<file path="config.mk">
export PLATFORM = ihp-sg13g2
export DESIGN_NAME = mem_stage_lsu
export DESIGN_NICKNAME = d
export VERILOG_FILES = /design/src/rtl/mem_stage_lsu.sv
export SDC_FILE = /design/constraint.sdc
export NUM_CORES = 1
export LEC_CHECK = 0
export ABC_AREA = 0
export BUFFER_PORTS_ARGS = -buffer_cell sg13g2_buf_2
export CAP_MARGIN = 40
export CORE_MARGIN = 24
export CORE_UTILIZATION = 51
export DETAILED_ROUTE_END_ITERATION = 6
export GPL_TIMING_DRIVEN = 0
export PLACE_DENSITY = 0.81
export SETUP_SLACK_MARGIN = 0.2
export SYNTH_ARGS = -nofsm -noshare
export SYNTH_HDL_FRONTEND = slang
export SYNTH_SLANG_ARGS = --single-unit
</file>
<file path="constraint.sdc">
create_clock -name clk -period 2.2 [get_ports clk]
set_input_delay 0.22 -clock clk [delete_from_list [all_inputs] [get_ports clk]]
set_output_delay 0.22 -clock clk [all_outputs]
set_load 0.1 [all_outputs]
</file>
<file path="src/rtl/mem_stage_lsu.sv">
// MEM-stage load/store unit: checks the access coming out of EXE/MEM,
// issues one valid/ready request to data memory, waits for the load
// response and returns aligned, extended load data to writeback.
module mem_stage_lsu #(
    parameter int DATA_WIDTH = 32,
    parameter int OP_WIDTH   = 3
) (
    input  logic                  clk,
    input  logic                  rst_n,
    input  logic                  mem_ren,
    input  logic                  mem_wen,
    input  logic [OP_WIDTH-1:0]   mem_op,
    input  logic [DATA_WIDTH-1:0] addr,
    input  logic [DATA_WIDTH-1:0] wdata,
    output logic                  stall,
    output logic                  dmem_req_valid,
    input  logic                  dmem_req_ready,
    output logic [DATA_WIDTH-1:0] dmem_req_addr,
    output logic                  dmem_req_wen,
    output logic [3:0]            dmem_req_wstrb,
    output logic [DATA_WIDTH-1:0] dmem_req_wdata,
    input  logic                  dmem_resp_valid,
    input  logic [DATA_WIDTH-1:0] dmem_resp_rdata,
    output logic [DATA_WIDTH-1:0] load_data,
    output logic                  load_valid,
    output logic                  access_err
);

    typedef enum logic [1:0] {IDLE, REQ, RESP, DONE} state_t;

    state_t              state_q, state_d;
    logic [OP_WIDTH-1:0] op_p1;
    logic [1:0]          off_p1;
    logic                legal_op, misaligned, legal;

    // Shift the addressed lane down to bit 0, then sign- or zero-extend it.
    function automatic logic [DATA_WIDTH-1:0] extend_load(input logic [OP_WIDTH-1:0] op,
                                                          input logic [DATA_WIDTH-1:0] word,
                                                          input logic [1:0] off);
        logic [DATA_WIDTH-1:0]        lane;
        logic signed [7:0]            lane_b;
        logic signed [15:0]           lane_h;
        logic signed [DATA_WIDTH-1:0] res;
        lane   = word >> {off, 3'b000};
        lane_b = lane[7:0];
        lane_h = lane[15:0];
        case (op)
            3'b000:  res = DATA_WIDTH'(lane_b);
            3'b001:  res = DATA_WIDTH'(lane_h);
            3'b100:  res = $signed({24'd0, lane[7:0]});
            3'b101:  res = $signed({16'd0, lane[15:0]});
            default: res = $signed(lane);
        endcase
        return res;
    endfunction

    // Byte enables for a store of the given size at the given byte offset.
    function automatic logic [3:0] store_strb(input logic [OP_WIDTH-1:0] op,
                                              input logic [1:0] off);
        case (op[1:0])
            2'b00:   return 4'b0001 << off;
            2'b01:   return 4'b0011 << off;
            default: return 4'b1111;
        endcase
    endfunction

    // Replicate store data across lanes so any enabled lane sees the right bytes.
    function automatic logic [DATA_WIDTH-1:0] store_data(input logic [OP_WIDTH-1:0] op,
                                                         input logic [DATA_WIDTH-1:0] wd);
        case (op[1:0])
            2'b00:   return {4{wd[7:0]}};
            2'b01:   return {2{wd[15:0]}};
            default: return wd;
        endcase
    endfunction

    // Classify the incoming access: listed op, exclusive direction, natural alignment.
    always_comb begin
        legal_op = 1'b0;
        if (mem_ren && !mem_wen) begin
            case (mem_op)
                3'b000, 3'b001, 3'b010, 3'b100, 3'b101: legal_op = 1'b1;
                default:                                legal_op = 1'b0;
            endcase
        end else if (mem_wen && !mem_ren) begin
            case (mem_op)
                3'b000, 3'b001, 3'b010: legal_op = 1'b1;
                default:                legal_op = 1'b0;
            endcase
        end
        case (mem_op[1:0])
            2'b01:   misaligned = addr[0];
            2'b10:   misaligned = |addr[1:0];
            default: misaligned = 1'b0;
        endcase
        legal = legal_op && !misaligned;
    end

    // State register.
    always_ff @(posedge clk or negedge rst_n) begin
        if (!rst_n) state_q <= IDLE;
        else        state_q <= state_d;
    end

    // Next state and control outputs; combinational outputs are forced low during reset.
    always_comb begin
        state_d        = state_q;
        stall          = 1'b0;
        dmem_req_valid = 1'b0;
        load_valid     = 1'b0;
        access_err     = 1'b0;
        case (state_q)
            IDLE: begin
                if (legal) begin
                    stall   = 1'b1;
                    state_d = REQ;
                end else if (mem_ren || mem_wen) begin
                    access_err = 1'b1;
                end
            end
            REQ: begin
                stall          = 1'b1;
                dmem_req_valid = 1'b1;
                if (dmem_req_ready) state_d = dmem_req_wen ? DONE : RESP;
            end
            RESP: begin
                stall = 1'b1;
                if (dmem_resp_valid) state_d = DONE;
            end
            DONE: begin
                load_valid = !dmem_req_wen;
                state_d    = IDLE;
            end
            default: state_d = IDLE;
        endcase
        if (!rst_n) begin
            stall      = 1'b0;
            access_err = 1'b0;
        end
    end

    // Latch the request payload once, when a legal access leaves IDLE.
    always_ff @(posedge clk or negedge rst_n) begin
        if (!rst_n) begin
            dmem_req_addr  <= '0;
            dmem_req_wen   <= 1'b0;
            dmem_req_wstrb <= 4'b0000;
            dmem_req_wdata <= '0;
            op_p1          <= '0;
            off_p1         <= 2'b00;
        end else if (state_q == IDLE && legal) begin
            dmem_req_addr  <= {addr[DATA_WIDTH-1:2], 2'b00};
            dmem_req_wen   <= mem_wen;
            dmem_req_wstrb <= mem_wen ? store_strb(mem_op, addr[1:0]) : 4'b0000;
            dmem_req_wdata <= mem_wen ? store_data(mem_op, wdata) : '0;
            op_p1          <= mem_op;
            off_p1         <= addr[1:0];
        end
    end

    // Capture the extended load result; it holds until the next load response.
    always_ff @(posedge clk or negedge rst_n) begin
        if (!rst_n)                                     load_data <= '0;
        else if (state_q == RESP && dmem_resp_valid)    load_data <= extend_load(op_p1, dmem_resp_rdata, off_p1);
    end

endmodule

</file>
# Word-level counts from Yosys, hierarchy flattened
# Cells that the tools add are included.
# classes
n_eq_ne	15
shifts	3
n_mux	24
reduce_logical	19
# op_table
op	n
case mux 32 bit (4 select lines)	1
case mux 32 bit (2 select lines)	1
two-way mux 32 bit	1
>> shifter 32 x 5 -> 32 bit	1
two-way mux 1 bit	13
equality test 3 bit (second input constant)	4
case mux 2 bit (4 select lines)	1
case mux 4 bit (2 select lines)	1
equality test 2 bit (second input constant)	3
equality test 3 x 1 -> 1 bit (second input constant)	2
logical NOT 3 bit	2
two-way mux 2 bit	3
!= test 2 bit (second input constant)	3
logical AND 1 bit	5
OR reduction 5 bit	1
equality test 2 x 1 -> 1 bit (second input constant)	2
logical NOT 1 bit	4
logical NOT 2 bit	2
two-way mux 4 bit	1
case mux 1 bit (2 select lines)	2
OR reduction 2 bit	2
left shift 1 x 2 -> 4 bit (first input constant)	1
left shift 2 x 2 -> 4 bit (first input constant)	1
equality test 3 x 2 -> 1 bit (second input constant)	1
other kinds (3)	3
# totals
regBits	106
in_bits	105
out_inout_bits	105
word_cells	69

# Longest topological paths before layout
# Gate-level depths: netlist of the first run.
# depth
depth_word	9
depth_mapped	9
ltp_nobuf	5

# Least setup slack after synthesis of the first run
# No wires, ideal clock.
# synth_path
kind	input to output
start	input mem_wen
end	output stall
arrival_time_ps	1243
t_required_ps	1980
setup_slack_ps	737
stages	6
n_path_buf	1
path_cell_list	buf_8 -> xor2_1 -> a22oi_1 -> o21ai_1 -> o21ai_1 -> a21oi_1
# synth_via
elab_chain_len	7
elab_cells_between_ends	9
classes_between	mux: 5; reduce/logical: 4
# synth_rtl
item	line_no	source
from (decl)	11	input logic mem_wen,
logical AND 1 bit / logical NOT 1 bit (equally long branches)	85, 80	
two-way mux 1 bit / logical AND 1 bit (equally long branches)	85, 80	
two-way mux 1 bit (*)	80	if (mem_ren && !mem_wen) begin
logical AND 1 bit (*)	96	legal = legal_op && !misaligned;
two-way mux 1 bit (*)	114	if (legal) begin
case mux 1 bit (2 select lines) (*)	112	case (state_q)
two-way mux 1 bit (*)	136	if (!rst_n) begin
to (decl)	15	output logic stall,
# Every way passes the cells marked *; elsewhere a longest branch is shown, timed or not.

# Worst setup path after layout of the first run
# layout_path
start	input rst_n
end	output access_err
# layout_via
elab_chain_len	1
# layout_rtl
item	line_no	source
from (decl)	9	input logic rst_n,
two-way mux 1 bit	136	
to (decl)	26	output logic access_err
# No other way between the ends.

==> results of run 1 <==
==> logic make-up (layout without fill, tap and decap cells) <==
family | after synthesis | in the layout | synth area share, %
xor+xnor | 3 | 3 | 0.438
other cells | 1 | 2 | 0.0730
mux | 84 | 84 | 15.5
buf+inv | 60 | 339 | 7.41
compound gates | 133 | 133 | 13.4
flops | 106 | 106 | 52.2
simple gates | 126 | 126 | 10.9
==> state kept, by name (all words and copies together), names as in the netlist <==
signal and count:
dmem_req_addr 30, dmem_req_wdata 32, dmem_req_wen 1, dmem_req_wstrb 4, load_data 32, off_p1 2
op_p1 3, state_q 2
==> synth_stat cells (2+ instances only) <==
| master | instances |
|---|---|
| sg13g2_nor2_2 | 3 |
| sg13g2_a22oi_1 | 19 |
| sg13g2_buf_8 | 6 |
| sg13g2_buf_16 | 5 |
| sg13g2_nand4_1 | 2 |
| sg13g2_nand3_1 | 3 |
| sg13g2_and2_1 | 11 |
| sg13g2_a221oi_1 | 8 |
| sg13g2_nor4_1 | 9 |
| sg13g2_dfrbpq_1 | 106 |
| sg13g2_a21o_1 | 12 |
| sg13g2_o21ai_1 | 74 |
| sg13g2_or2_1 | 2 |
| sg13g2_buf_1 | 24 |
| sg13g2_and4_1 | 2 |
| sg13g2_nor2_1 | 10 |
| sg13g2_a21oi_1 | 19 |
| sg13g2_inv_1 | 13 |
| sg13g2_nand2_1 | 61 |
| sg13g2_buf_2 | 8 |
| sg13g2_nor2b_1 | 11 |
| sg13g2_nand2b_1 | 5 |
| sg13g2_mux2_1 | 83 |
| sg13g2_xor2_1 | 2 |
| sg13g2_buf_4 | 3 |
==> per-layer routing <==
layer	GRT usage, %	vias to the layer above	wire, um
Metal3	15.0	229	11400
Metal2	26.5	2432	14100
Metal4	0.522	4	1530
Metal1	-	2454	-
Metal5	0	-	19
==> worst max-delay path by stage <==
stage,start,endpoint,slack [ns],cells after the start
after floorplan,mem_wen,stall,0.74,6
after global placement,rst_n,access_err,0.06,3
after detailed placement,mem_op[1],dmem_req_addr[22]$_DFFE_PN0P_,0.50,11
after CTS,rst_n,access_err,0.52,7
after global routing,rst_n,access_err,0.44,7
final,rst_n,access_err,0.55,7
==> cell type report <==
type | count | area [sq um] | share of cell area, %
Clock buffer | 17 | 749 | 5.78
Multi-Input combinational cell | 346 | 4010 | 30.9
Inverter | 14 | 78.0 | 0.602
Clock inverter | 6 | 32.7 | 0.252
Tie cell | 2 | 14.5 | 0.112
Sequential cell | 106 | 5190 | 40.1
Buffer | 46 | 659 | 5.08
Timing Repair Buffer | 256 | 2220 | 17.2
==> metrics by stage <==
| stage | setup WS (ns) | util, % | area [sq um] | hold WS (ns) | power [mW] |
|---|---|---|---|---|---|
| final | 0.548 | 68.4 | 13000 | 0.117 | 11.3 |
| after global routing | 0.441 | 68.4 | 13000 | 0.0918 | 11.7 |
| after CTS | 0.518 | 68.4 | 13000 | 0.0982 | 11.3 |
| after detailed placement | 0.504 | 64.3 | 12200 | 0.275 | 9.65 |
| after global placement | 0.0603 | 62.2 | 11800 | 0.271 | 9.47 |
| after floorplan | 0.737 | - | 9950 | 0.299 | 8.35 |
==> worst max-delay path, delay by kind of cell <==
| kind | cells | cell delay (ns) |
|---|---|---|
| buf+inv | 6 | 0.99 |
| simple gates | 1 | 0.20 |
==> power breakdown <==
part / switching [mW] / internal (mW)
combinational: 4.13 / 1.28
sequential: 0.330 / 3.88
clock: 0.552 / 1.10
==> impl_metrics.yaml, run 1 <==
run_status:
  status: "finished with violations"
  failed_checks: "fanout limit"
setup_path:
  critical_path.most_common_cell: "sg13g2_buf_1"
  crit_slowest_cell: "sg13g2_buf_1"
  timing.critical_path.arrival_ns: 1.43
  regToRegSetupSlack_ns: 0.70
  critical_path_capture_point_type: "primary output"
  setup.worst_path.start_class: "primary input"
  ff2ff_path_depth: 9
  kind_of_critical_path: "primary input to primary output"
  cp.required_ns: 1.98
  crit_path_max_fanout: 8
  r2r-end: "dmem_req_addr[5]$_DFFE_PN0P_"
  crit_path_max_incr_delay_ns: 0.25
  r2r_start: "state_q[0]$_DFFE_PN0P_"
  path_cells: "buf_2, buf_1, buf_1, buf_1, buf_1, and4_1, buf_2"
sta:
  min_period_ns: 1.65
  clock-skew-final_ns: 0.00523
  timing.max_slew.rel_slack_pct: 85.5
  slew_at_the_pin_with_the_worst_max_slew_slack_ns: 0.363
  fanout_violations: 1
  max_freq_mhz: 605
  timing.final.max_slew_violations: 0
  hold_viol: 0
  rsz_0062_raised_after_global_routing: "false"
  fin_setup_tns_ns: 0
  setup-violations-final: 0
  layout_worst_path_cycle_share_pct: 75.1
detailed_routing:
  first_pass_iters: 5
  drt_iter0_drc: 389
  via_per_inst: 6.46
  route.detailed.drc: 0
  drt.antenna.violating_nets: 0
  via_count: 5119
  detail_route.wirelength_mm: 27.1
  post_drt_wl_per_cell_um: 34.1
logic_synthesis:
  synth.avg_cell_area_sq_um: 19.4
  synth-warning-count: 1
  postSynthRegisterBits: 106
  share_of_the_synthesized_area_in_the_top_cell_type_pct: 52.2
  synthFlopType: "sg13g2_dfrbpq_1"
  synth_area_sq_um: 9940
  post_synth_num_cell_types: 37
  netlist_top_cells_area: "sg13g2_dfrbpq_1 (52%), sg13g2_mux2_1 (15%), sg13g2_o21ai_1 (6.8%)"
  synth.largest_area_cell: "sg13g2_dfrbpq_1"
  synthCells: 513
  synth.yosys.seq_area_share_pct: 52.2
flow_run:
  maxcap_viol_count: 0
global_route:
  globalRoute.totalOverflow: 0
  grt.total_usage_pct: 10.2
  antenna_found_initial: 0
  grt_max_degree: 17
  grt_pass1_wl_mm: 40.1
  grt_pass1_vias: 5197
clock_tree:
  cts_buffer_depth: 2
  cts_setup_buffers: 0
  clock_sinks: 106
  numCtsBuffers: 17
  cts_tree: "done"
  worstSkewPairLatency_ns: 0.29
  clkTransAtPathRegs_ns: 0.03
  hold_buffers: 0
  cts-resized-gates: 0
  cts_htree_levels: 4
  clockRootBuffer: "sg13g2_buf_8"
layout:
  area_growth_pct: 30.3
  insertedDiodeCount: 0
  commonest_cells_after_routing_fill_and_taps_aside: "sg13g2_buf_2 (210), sg13g2_dfrbpq_1 (106), sg13g2_mux2_1 (83)"
  final-instance-count-excl-fill: 793
  final_layout_size_suffix_gt1_share_pct: 31.5
  nets: 894
  mostFrequentLayoutCell: "sg13g2_buf_2"
  count_of_filler_cells_inserted_in_the_layout: 895
place:
  gpl.final_weighted_congestion: 0.595
  post-place-cells: 770
  place.port_buffers: 202
  post-dp-hpwl_mm: 22.4
worst_hold_path:
  min_from: "addr[13]"
  hold_path_class: "primary input to flip-flop"
  min_delay_worst_endpoint: "dmem_req_addr[13]$_DFFE_PN0P_"
  worstHoldPathCells: 2
floorplan:
  design.portCount: 210
  floorplan.die.width_um: 188
  initial_core_util_pct: 52.5
  tap-cell-count: 0
  row_count: 36
  die-area_sq_um: 35200
  core_sq_um: 18900
  floorplan.die.height_um: 188
pwr:
  power.leakage_nw: 480
  power_density_nw_per_um2: 870
  ir_drop_uv: 10600
Note: power is estimated with default switching activity, not from simulation.
==> inputs of run 2 (changes only) <==
--- a/config.mk
+++ b/config.mk
@@ -9,10 +9,10 @@
 export BUFFER_PORTS_ARGS = -buffer_cell sg13g2_buf_2
 export CAP_MARGIN = 40
 export CORE_MARGIN = 24
-export CORE_UTILIZATION = 51
+export CORE_UTILIZATION = 47
 export DETAILED_ROUTE_END_ITERATION = 6
 export GPL_TIMING_DRIVEN = 0
-export PLACE_DENSITY = 0.81
+export PLACE_DENSITY = 0.79
 export SETUP_SLACK_MARGIN = 0.2
 export SYNTH_ARGS = -nofsm -noshare
 export SYNTH_HDL_FRONTEND = slang
==> constraint.sdc (replaced) <==
create_clock -name clk -period 1.45 [get_ports clk]
set_input_delay 0.145 -clock clk [delete_from_list [all_inputs] [get_ports clk]]
set_output_delay 0.145 -clock clk [all_outputs]
set_load 0.1 [all_outputs]
==> run 2 against run 1 <==
The flow still finishes with violations (fanout limit). Register-to-register slack got worse by 0.69 ns. Critical path depth rose by 7. Global-route usage down 0.24 points. Sequential power rose by 52%. Wire length up 6.2%. Worst hold slack got worse by 0.074 ns. Via count rose by 2.6%. Largest cell class unchanged.
==> impl_metrics.yaml, run 2 (synthesized netlist as in run 1, its figures left out) <==
global_route:
  grt.total_usage_pct: 9.91
  grt_pass1_vias: 5301
  globalRoute.totalOverflow: 0
  grt_pass1_wl_mm: 40.8
  grt_max_degree: 17
  antenna_found_initial: 0
setup_path:
  kind_of_critical_path: "flip-flop to flip-flop"
  regToRegSetupSlack_ns: 0.01
  crit_path_max_fanout: 5
  critical_path.most_common_cell: "sg13g2_buf_1"
  r2r_start: "state_q[0]$_DFFE_PN0P_"
  ff2ff_path_depth: 14
  crit_path_max_incr_delay_ns: 0.20
  critical_path_capture_point_type: "flip-flop"
  timing.critical_path.arrival_ns: 1.61
  crit_slowest_cell: "sg13g2_dfrbpq_2"
  cp.required_ns: 1.63
  path_cells: "nor2_2, and4_1, buf_1, buf_1, buf_1, buf_1, buf_1, buf_1, buf_1, buf_1, buf_1, buf_1, and2_1, a21o_1"
  r2r-end: "op_p1[2]$_DFFE_PN0P_"
  setup.worst_path.start_class: "flip-flop"
sta:
  clock-skew-final_ns: 0.00323
  setup-violations-final: 0
  hold_viol: 0
  fin_setup_tns_ns: 0
  whs_ns: 0.0429
  fanout_violations: 1
  layout_worst_path_cycle_share_pct: 99.0
  min_period_ns: 1.44
  timing.final.max_slew_violations: 0
  rsz_0062_raised_after_global_routing: "true"
  max_freq_mhz: 697
  timing.final.ws_setup_ns: 0.0145
  slew_at_the_pin_with_the_worst_max_slew_slack_ns: 0.271
  timing.max_slew.rel_slack_pct: 89.2
pwr:
  power.total_mw: 17.7
  power.leakage_nw: 539
  power_density_nw_per_um2: 1260
  ir_drop_uv: 14900
place:
  post-dp-hpwl_mm: 22.8
  place.port_buffers: 202
  post-place-cells: 770
  place_area_sq_um: 12200
  gpl.final_weighted_congestion: 0.563
  place_ws_ns: -0.291
layout:
  final_layout_size_suffix_gt1_share_pct: 36.3
  final-instance-count-excl-fill: 821
  count_of_filler_cells_inserted_in_the_layout: 876
  top_regs: "dmem_req_wdata: 32 flops, load_data: 32 flops, dmem_req_addr: 30 flops"
  post_route_cell_area_sq_um: 14000
  nets: 922
  share_of_the_core_filled_with_cells_in_the_final_layout_pct: 68.7
  insertedDiodeCount: 0
  mostFrequentLayoutCell: "sg13g2_buf_2"
  commonest_cells_after_routing_fill_and_taps_aside: "sg13g2_buf_2 (219), sg13g2_dfrbpq_1 (103), sg13g2_mux2_1 (83)"
  area_growth_pct: 40.5
detailed_routing:
  first_pass_iters: 5
  drt.antenna.violating_nets: 0
  post_drt_wl_per_cell_um: 35.0
  via_per_inst: 6.40
  via_count: 5252
  drt_iter0_drc: 509
  detail_route.wirelength_mm: 28.7
  route.detailed.drc: 0
worst_hold_path:
  worstHoldPathCells: 2
  min_from: "addr[8]"
  hold_path_class: "primary input to flip-flop"
  min_delay_worst_endpoint: "dmem_req_addr[8]$_DFFE_PN0P_"
floorplan:
  tap-cell-count: 0
  die-area_sq_um: 37400
  row_count: 37
  design.portCount: 210
  floorplan.die.width_um: 193
  core_sq_um: 20300
  floorplan.die.height_um: 193
  initial_core_util_pct: 48.9
run_status:
  failed_checks: "fanout limit"
  status: "finished with violations"
clock_tree:
  hold_buffers: 0
  cts_buffer_depth: 2
  worstSkewPairLatency_ns: 0.30
  cts_htree_levels: 4
  cts_tree: "done"
  clockRootBuffer: "sg13g2_buf_8"
  numCtsBuffers: 17
  clock_sinks: 106
  clkTransAtPathRegs_ns: 0.03
flow_run:
  maxcap_viol_count: 0
-- run 2: changes by cell type in the layout (fill, tap and decap cells not counted), moves of 2 or more --
| cell | change |
|---|---|
| sg13g2_buf_16 | +16 |
| sg13g2_nor4_2 | +3 |
| sg13g2_dfrbpq_1 | -3 |
| sg13g2_buf_2 | +9 |
| sg13g2_buf_1 | -9 |
| sg13g2_nor2b_1 | -2 |
| sg13g2_nor2_1 | -2 |
| sg13g2_buf_4 | +8 |
| sg13g2_buf_8 | +4 |
| sg13g2_nor2_2 | +2 |
| sg13g2_nor4_1 | -3 |
| sg13g2_dfrbpq_2 | +3 |
| sg13g2_nor2b_2 | +2 |
-- run 2: worst max path at each step --
stage                            from                            to  slack (ns)  cells after the start
2_1_floorplan                 mem_wen      dmem_req_wen$_DFFE_PN0P_        0.26                      9
3_5_place_dp                mem_op[1]  dmem_req_addr[7]$_DFFE_PN0P_       -0.29                     11
4_1_cts        state_q[1]$_DFFE_PN0P_  dmem_req_addr[7]$_DFFE_PN0P_        0.18                      9
6_report       state_q[0]$_DFFE_PN0P_          op_p1[2]$_DFFE_PN0P_        0.01                     14
3_3_place_gp                    rst_n                    access_err       -0.54                      3
5_1_grt        state_q[0]$_DFFE_PN0P_          op_p1[2]$_DFFE_PN0P_       -0.06                     14
-- run 2: cell type report --
class	instances	area (sq um)	area share, %
clock buffers	17	749	5.37
inverters	14	78.0	0.559
multi-input cells	346	4060	29.1
clock inverters	6	32.7	0.234
plain buffers	46	751	5.38
tie cells	2	14.5	0.104
flip-flops and latches	106	5200	37.2
repair buffers	284	3080	22.1
-- run 2: power by group --
| part | internal [mW] | switching [mW] |
|---|---|---|
| logic | 2.35 | 6.39 |
| registers | 5.90 | 0.501 |
| clock network | 1.66 | 0.866 |
| total | 9.91 | 7.75 |
-- run 2: repair_timing --
| item | in CTS | in global routing |
|---|---|---|
| endpoints found under the hold margin | 0 | 0 |
| pin swaps | 10 | 41 |
| endpoints found under the setup margin | 92 | 101 |
| setup buffers | 18 | 10 |
| gates resized for setup | 47 | 40 |
-- run 2: critical path: cells and delay by family, from the launching register on --
| family | cells | cell delay (ns) |
|---|---|---|
| DFF | 1 | 0.20 |
| and+or+nand+nor | 3 | 0.33 |
| buffers and inverters | 10 | 0.73 |
| AOI/OAI and AO/OA | 1 | 0.07 |
-- run 2: metal layers --
layer | global-route usage [%] | vias up | routed length [um]
Metal1 | - | 2507 | -
Metal2 | 25.8 | 2467 | 15200
Metal3 | 14.7 | 274 | 12000
Metal4 | 0.433 | 4 | 1520
Metal5 | 0 | - | 55
==> inputs of run 3 (changes only) <==
--- a/config.mk
+++ b/config.mk
@@ -9,10 +9,10 @@
 export BUFFER_PORTS_ARGS = -buffer_cell sg13g2_buf_2
 export CAP_MARGIN = 40
 export CORE_MARGIN = 24
-export CORE_UTILIZATION = 47
+export CORE_UTILIZATION = 51
 export DETAILED_ROUTE_END_ITERATION = 6
 export GPL_TIMING_DRIVEN = 0
-export PLACE_DENSITY = 0.79
+export PLACE_DENSITY = 0.81
 export SETUP_SLACK_MARGIN = 0.2
 export SYNTH_ARGS = -nofsm -noshare
 export SYNTH_HDL_FRONTEND = slang
==> constraint.sdc (replaced) <==
create_clock -name clk -period 1.49 [get_ports clk]
set_input_delay 0.149 -clock clk [delete_from_list [all_inputs] [get_ports clk]]
set_output_delay 0.149 -clock clk [all_outputs]
set_load 0.1 [all_outputs]
==> run 3 against run 2 <==
The flow still finishes with violations (fanout limit). Utilization rose by 2.7 points. Wire length shrank 4.5%. Flip-flop and latch count is the same. Design area down 3.2%. Die area is 5.9% lower. Non-clock buffer count fell by 14. Via count is 2.7% lower. Worst hold slack improved by 0.00096 ns. Highest routed layer is now Metal4.
==> impl_metrics.yaml, run 3 (synthesized netlist as in run 1, its figures left out) <==
layout:
  post_route_cell_area_sq_um: 13500
  register_area_sq_um: 5200
  final_layout_size_suffix_gt1_share_pct: 34.6
  final-instance-count-excl-fill: 807
  insertedDiodeCount: 0
  mostFrequentLayoutCell: "sg13g2_buf_2"
  commonest_cells_after_routing_fill_and_taps_aside: "sg13g2_buf_2 (218), sg13g2_dfrbpq_1 (104), sg13g2_mux2_1 (83)"
  top_regs: "dmem_req_wdata: 32 flops, load_data: 32 flops, dmem_req_addr: 30 flops"
  multi_input_comb_area_sq_um: 4020
  count_of_filler_cells_inserted_in_the_layout: 843
  area_growth_pct: 35.9
  nets: 908
clock_tree:
  cts_buffer_depth: 2
  worstSkewPairLatency_ns: 0.30
  clock_sinks: 106
  cts_tree: "done"
  clockRootBuffer: "sg13g2_buf_8"
  numCtsBuffers: 17
  clkTransAtPathRegs_ns: 0.03
  cts_htree_levels: 4
  hold_buffers: 0
sta:
  timing.max_slew.rel_slack_pct: 89.8
  hold_viol: 0
  clock-skew-final_ns: 0.00732
  slew_at_the_pin_with_the_worst_max_slew_slack_ns: 0.255
  fin_setup_tns_ns: 0
  min_period_ns: 1.28
  setup-violations-final: 0
  rsz_0062_raised_after_global_routing: "true"
  timing.final.max_slew_violations: 0
  max_freq_mhz: 778
  layout_worst_path_cycle_share_pct: 86.2
  fanout_violations: 1
  whs_ns: 0.0438
setup_path:
  crit_slowest_cell: "sg13g2_dfrbpq_1"
  critical_path.most_common_cell: "sg13g2_buf_4"
  crit_path_max_fanout: 8
  crit_path_max_incr_delay_ns: 0.20
  cp.required_ns: 1.67
  path_cells: "buf_2, buf_4, nand2b_1, mux2_1, o21ai_1, nand4_1, buf_4, nand2_1"
  critical_path_capture_point_type: "flip-flop"
  timing.critical_path.arrival_ns: 1.46
  kind_of_critical_path: "flip-flop to flip-flop"
  setup.worst_path.start_class: "flip-flop"
  regToRegSetupSlack_ns: 0.21
floorplan:
  row_count: 36
  floorplan.die.height_um: 188
  die-area_sq_um: 35200
  design.portCount: 210
  core_sq_um: 18900
  initial_core_util_pct: 52.5
  tap-cell-count: 0
  floorplan.die.width_um: 188
flow_run:
  maxcap_viol_count: 0
global_route:
  grt.total_usage_pct: 10.1
  antenna_found_initial: 0
  grt_pass1_wl_mm: 40.1
  grt_pass1_vias: 5249
  grt_max_degree: 17
  globalRoute.totalOverflow: 0
detailed_routing:
  metal4RoutedLength_mm: 1.63
  drt_iter0_drc: 377
  first_pass_iters: 4
  post_drt_wl_per_cell_um: 34.0
  route.detailed.drc: 0
  wl_metal2_mm: 14.2
  detailroute.wirelength.metal3_mm: 11.6
  via_per_inst: 6.33
  drt.antenna.violating_nets: 0
  detail_route.wirelength_mm: 27.5
  via_count: 5112
pwr:
  ir_drop_uv: 11500
  internal_power_mw: 9.49
  net-switching-power_mw: 7.50
  power_density_nw_per_um2: 1260
  comb_power_share_pct: 48.9
  share_of_total_power_in_sequential_cells_pct: 36.7
  power.clock.fraction_pct: 14.4
  power.leakage_nw: 460
  switching_share_pct: 44.1
place:
  place_area_sq_um: 12200
  post-place-cells: 770
  gpl.final_weighted_congestion: 0.566
  post-dp-hpwl_mm: 22.3
  place.port_buffers: 202
worst_hold_path:
  hold_path_class: "primary input to flip-flop"
run_status:
  status: "finished with violations"
  failed_checks: "fanout limit"
==> run 3: cell count changes in the layout (fill, tap and decap cells not counted) <==
cell,change
sg13g2_buf_2,-1
sg13g2_buf_8,-1
sg13g2_dfrbpq_2,-1
sg13g2_nor4_1,+3
sg13g2_dfrbpq_1,+1
sg13g2_nor2b_2,-2
sg13g2_buf_4,-3
sg13g2_nor2b_1,+2
sg13g2_nor2_1,+1
sg13g2_nor2_2,-1
sg13g2_buf_1,-2
sg13g2_buf_16,-7
sg13g2_nor4_2,-3
==> run 3: area by class of cell <==
cell class,count,area share (%)
clock buffer,17,5.55
multi-input combinational,346,29.7
sequential,106,38.5
clock inverter,6,0.242
timing repair buffer,270,20.3
tie,2,0.107
inverter,14,0.577
buffer,46,5.09
==> run 3: worst paths after layout <==
path	to	cells past startpoint	from
max	load_data[28]$_DFFE_PN0P_	8	off_p1[1]$_DFFE_PN0P_
min	dmem_req_addr[4]$_DFFE_PN0P_	2	addr[4]
max reg2reg	load_data[28]$_DFFE_PN0P_	8	off_p1[1]$_DFFE_PN0P_
min reg2reg	load_data[13]$_DFFE_PN0P_	2	load_data[13]$_DFFE_PN0P_
max in group asynchronous	load_data[9]$_DFFE_PN0P_	4	rst_n
min in group asynchronous	dmem_req_wdata[15]$_DFFE_PN0P_	2	rst_n
==> run 3: timing repair <==
action	in CTS	in global routing
pin swaps	10	30
setup endpoints to repair	92	92
setup buffers	9	5
resized for setup	33	26
==> run 3: worst max-delay path, delay by kind of cell (launching register included) <==
kind / cells / cell delay [ns]
buffers and inverters: 3 / 0.39
AND/OR/NAND/NOR: 3 / 0.29
flip-flops: 1 / 0.20
AO/OA/AOI/OAI: 1 / 0.16
multiplexers: 1 / 0.13
==> run 3: metrics by stage <==
stage / utilization (%) / power [mW] / setup WS [ns]
final: 71.3 / 17.0 / 0.205
after global routing: 71.3 / 17.5 / 0.139
after CTS: 69.5 / 16.8 / 0.206
after detailed placement: 64.3 / 14.2 / -0.144
after global placement: 62.2 / 14.0 / -0.491
after floorplan: - / 12.3 / 0.208
==> run 3: per-layer routing <==
metal | track usage (%) | vias to the layer above | share of wire [%]
Metal4 | 0.410 | 0 | 6.0
Metal2 | 25.9 | 2382 | 52
Metal3 | 15.2 | 252 | 42
Metal5 | 0 | - | 0
Metal1 | - | 2478 | -
==> run 3: power groups by stage <==
stage,Combinational (mW),Sequential (mW),Clock [mW]
floorplan,1.87,10.5,0
global placement,7.78,6.20,0
detailed placement,7.99,6.25,0
CTS,8.13,6.24,2.47
global route,8.64,6.34,2.56
finish,8.31,6.24,2.44
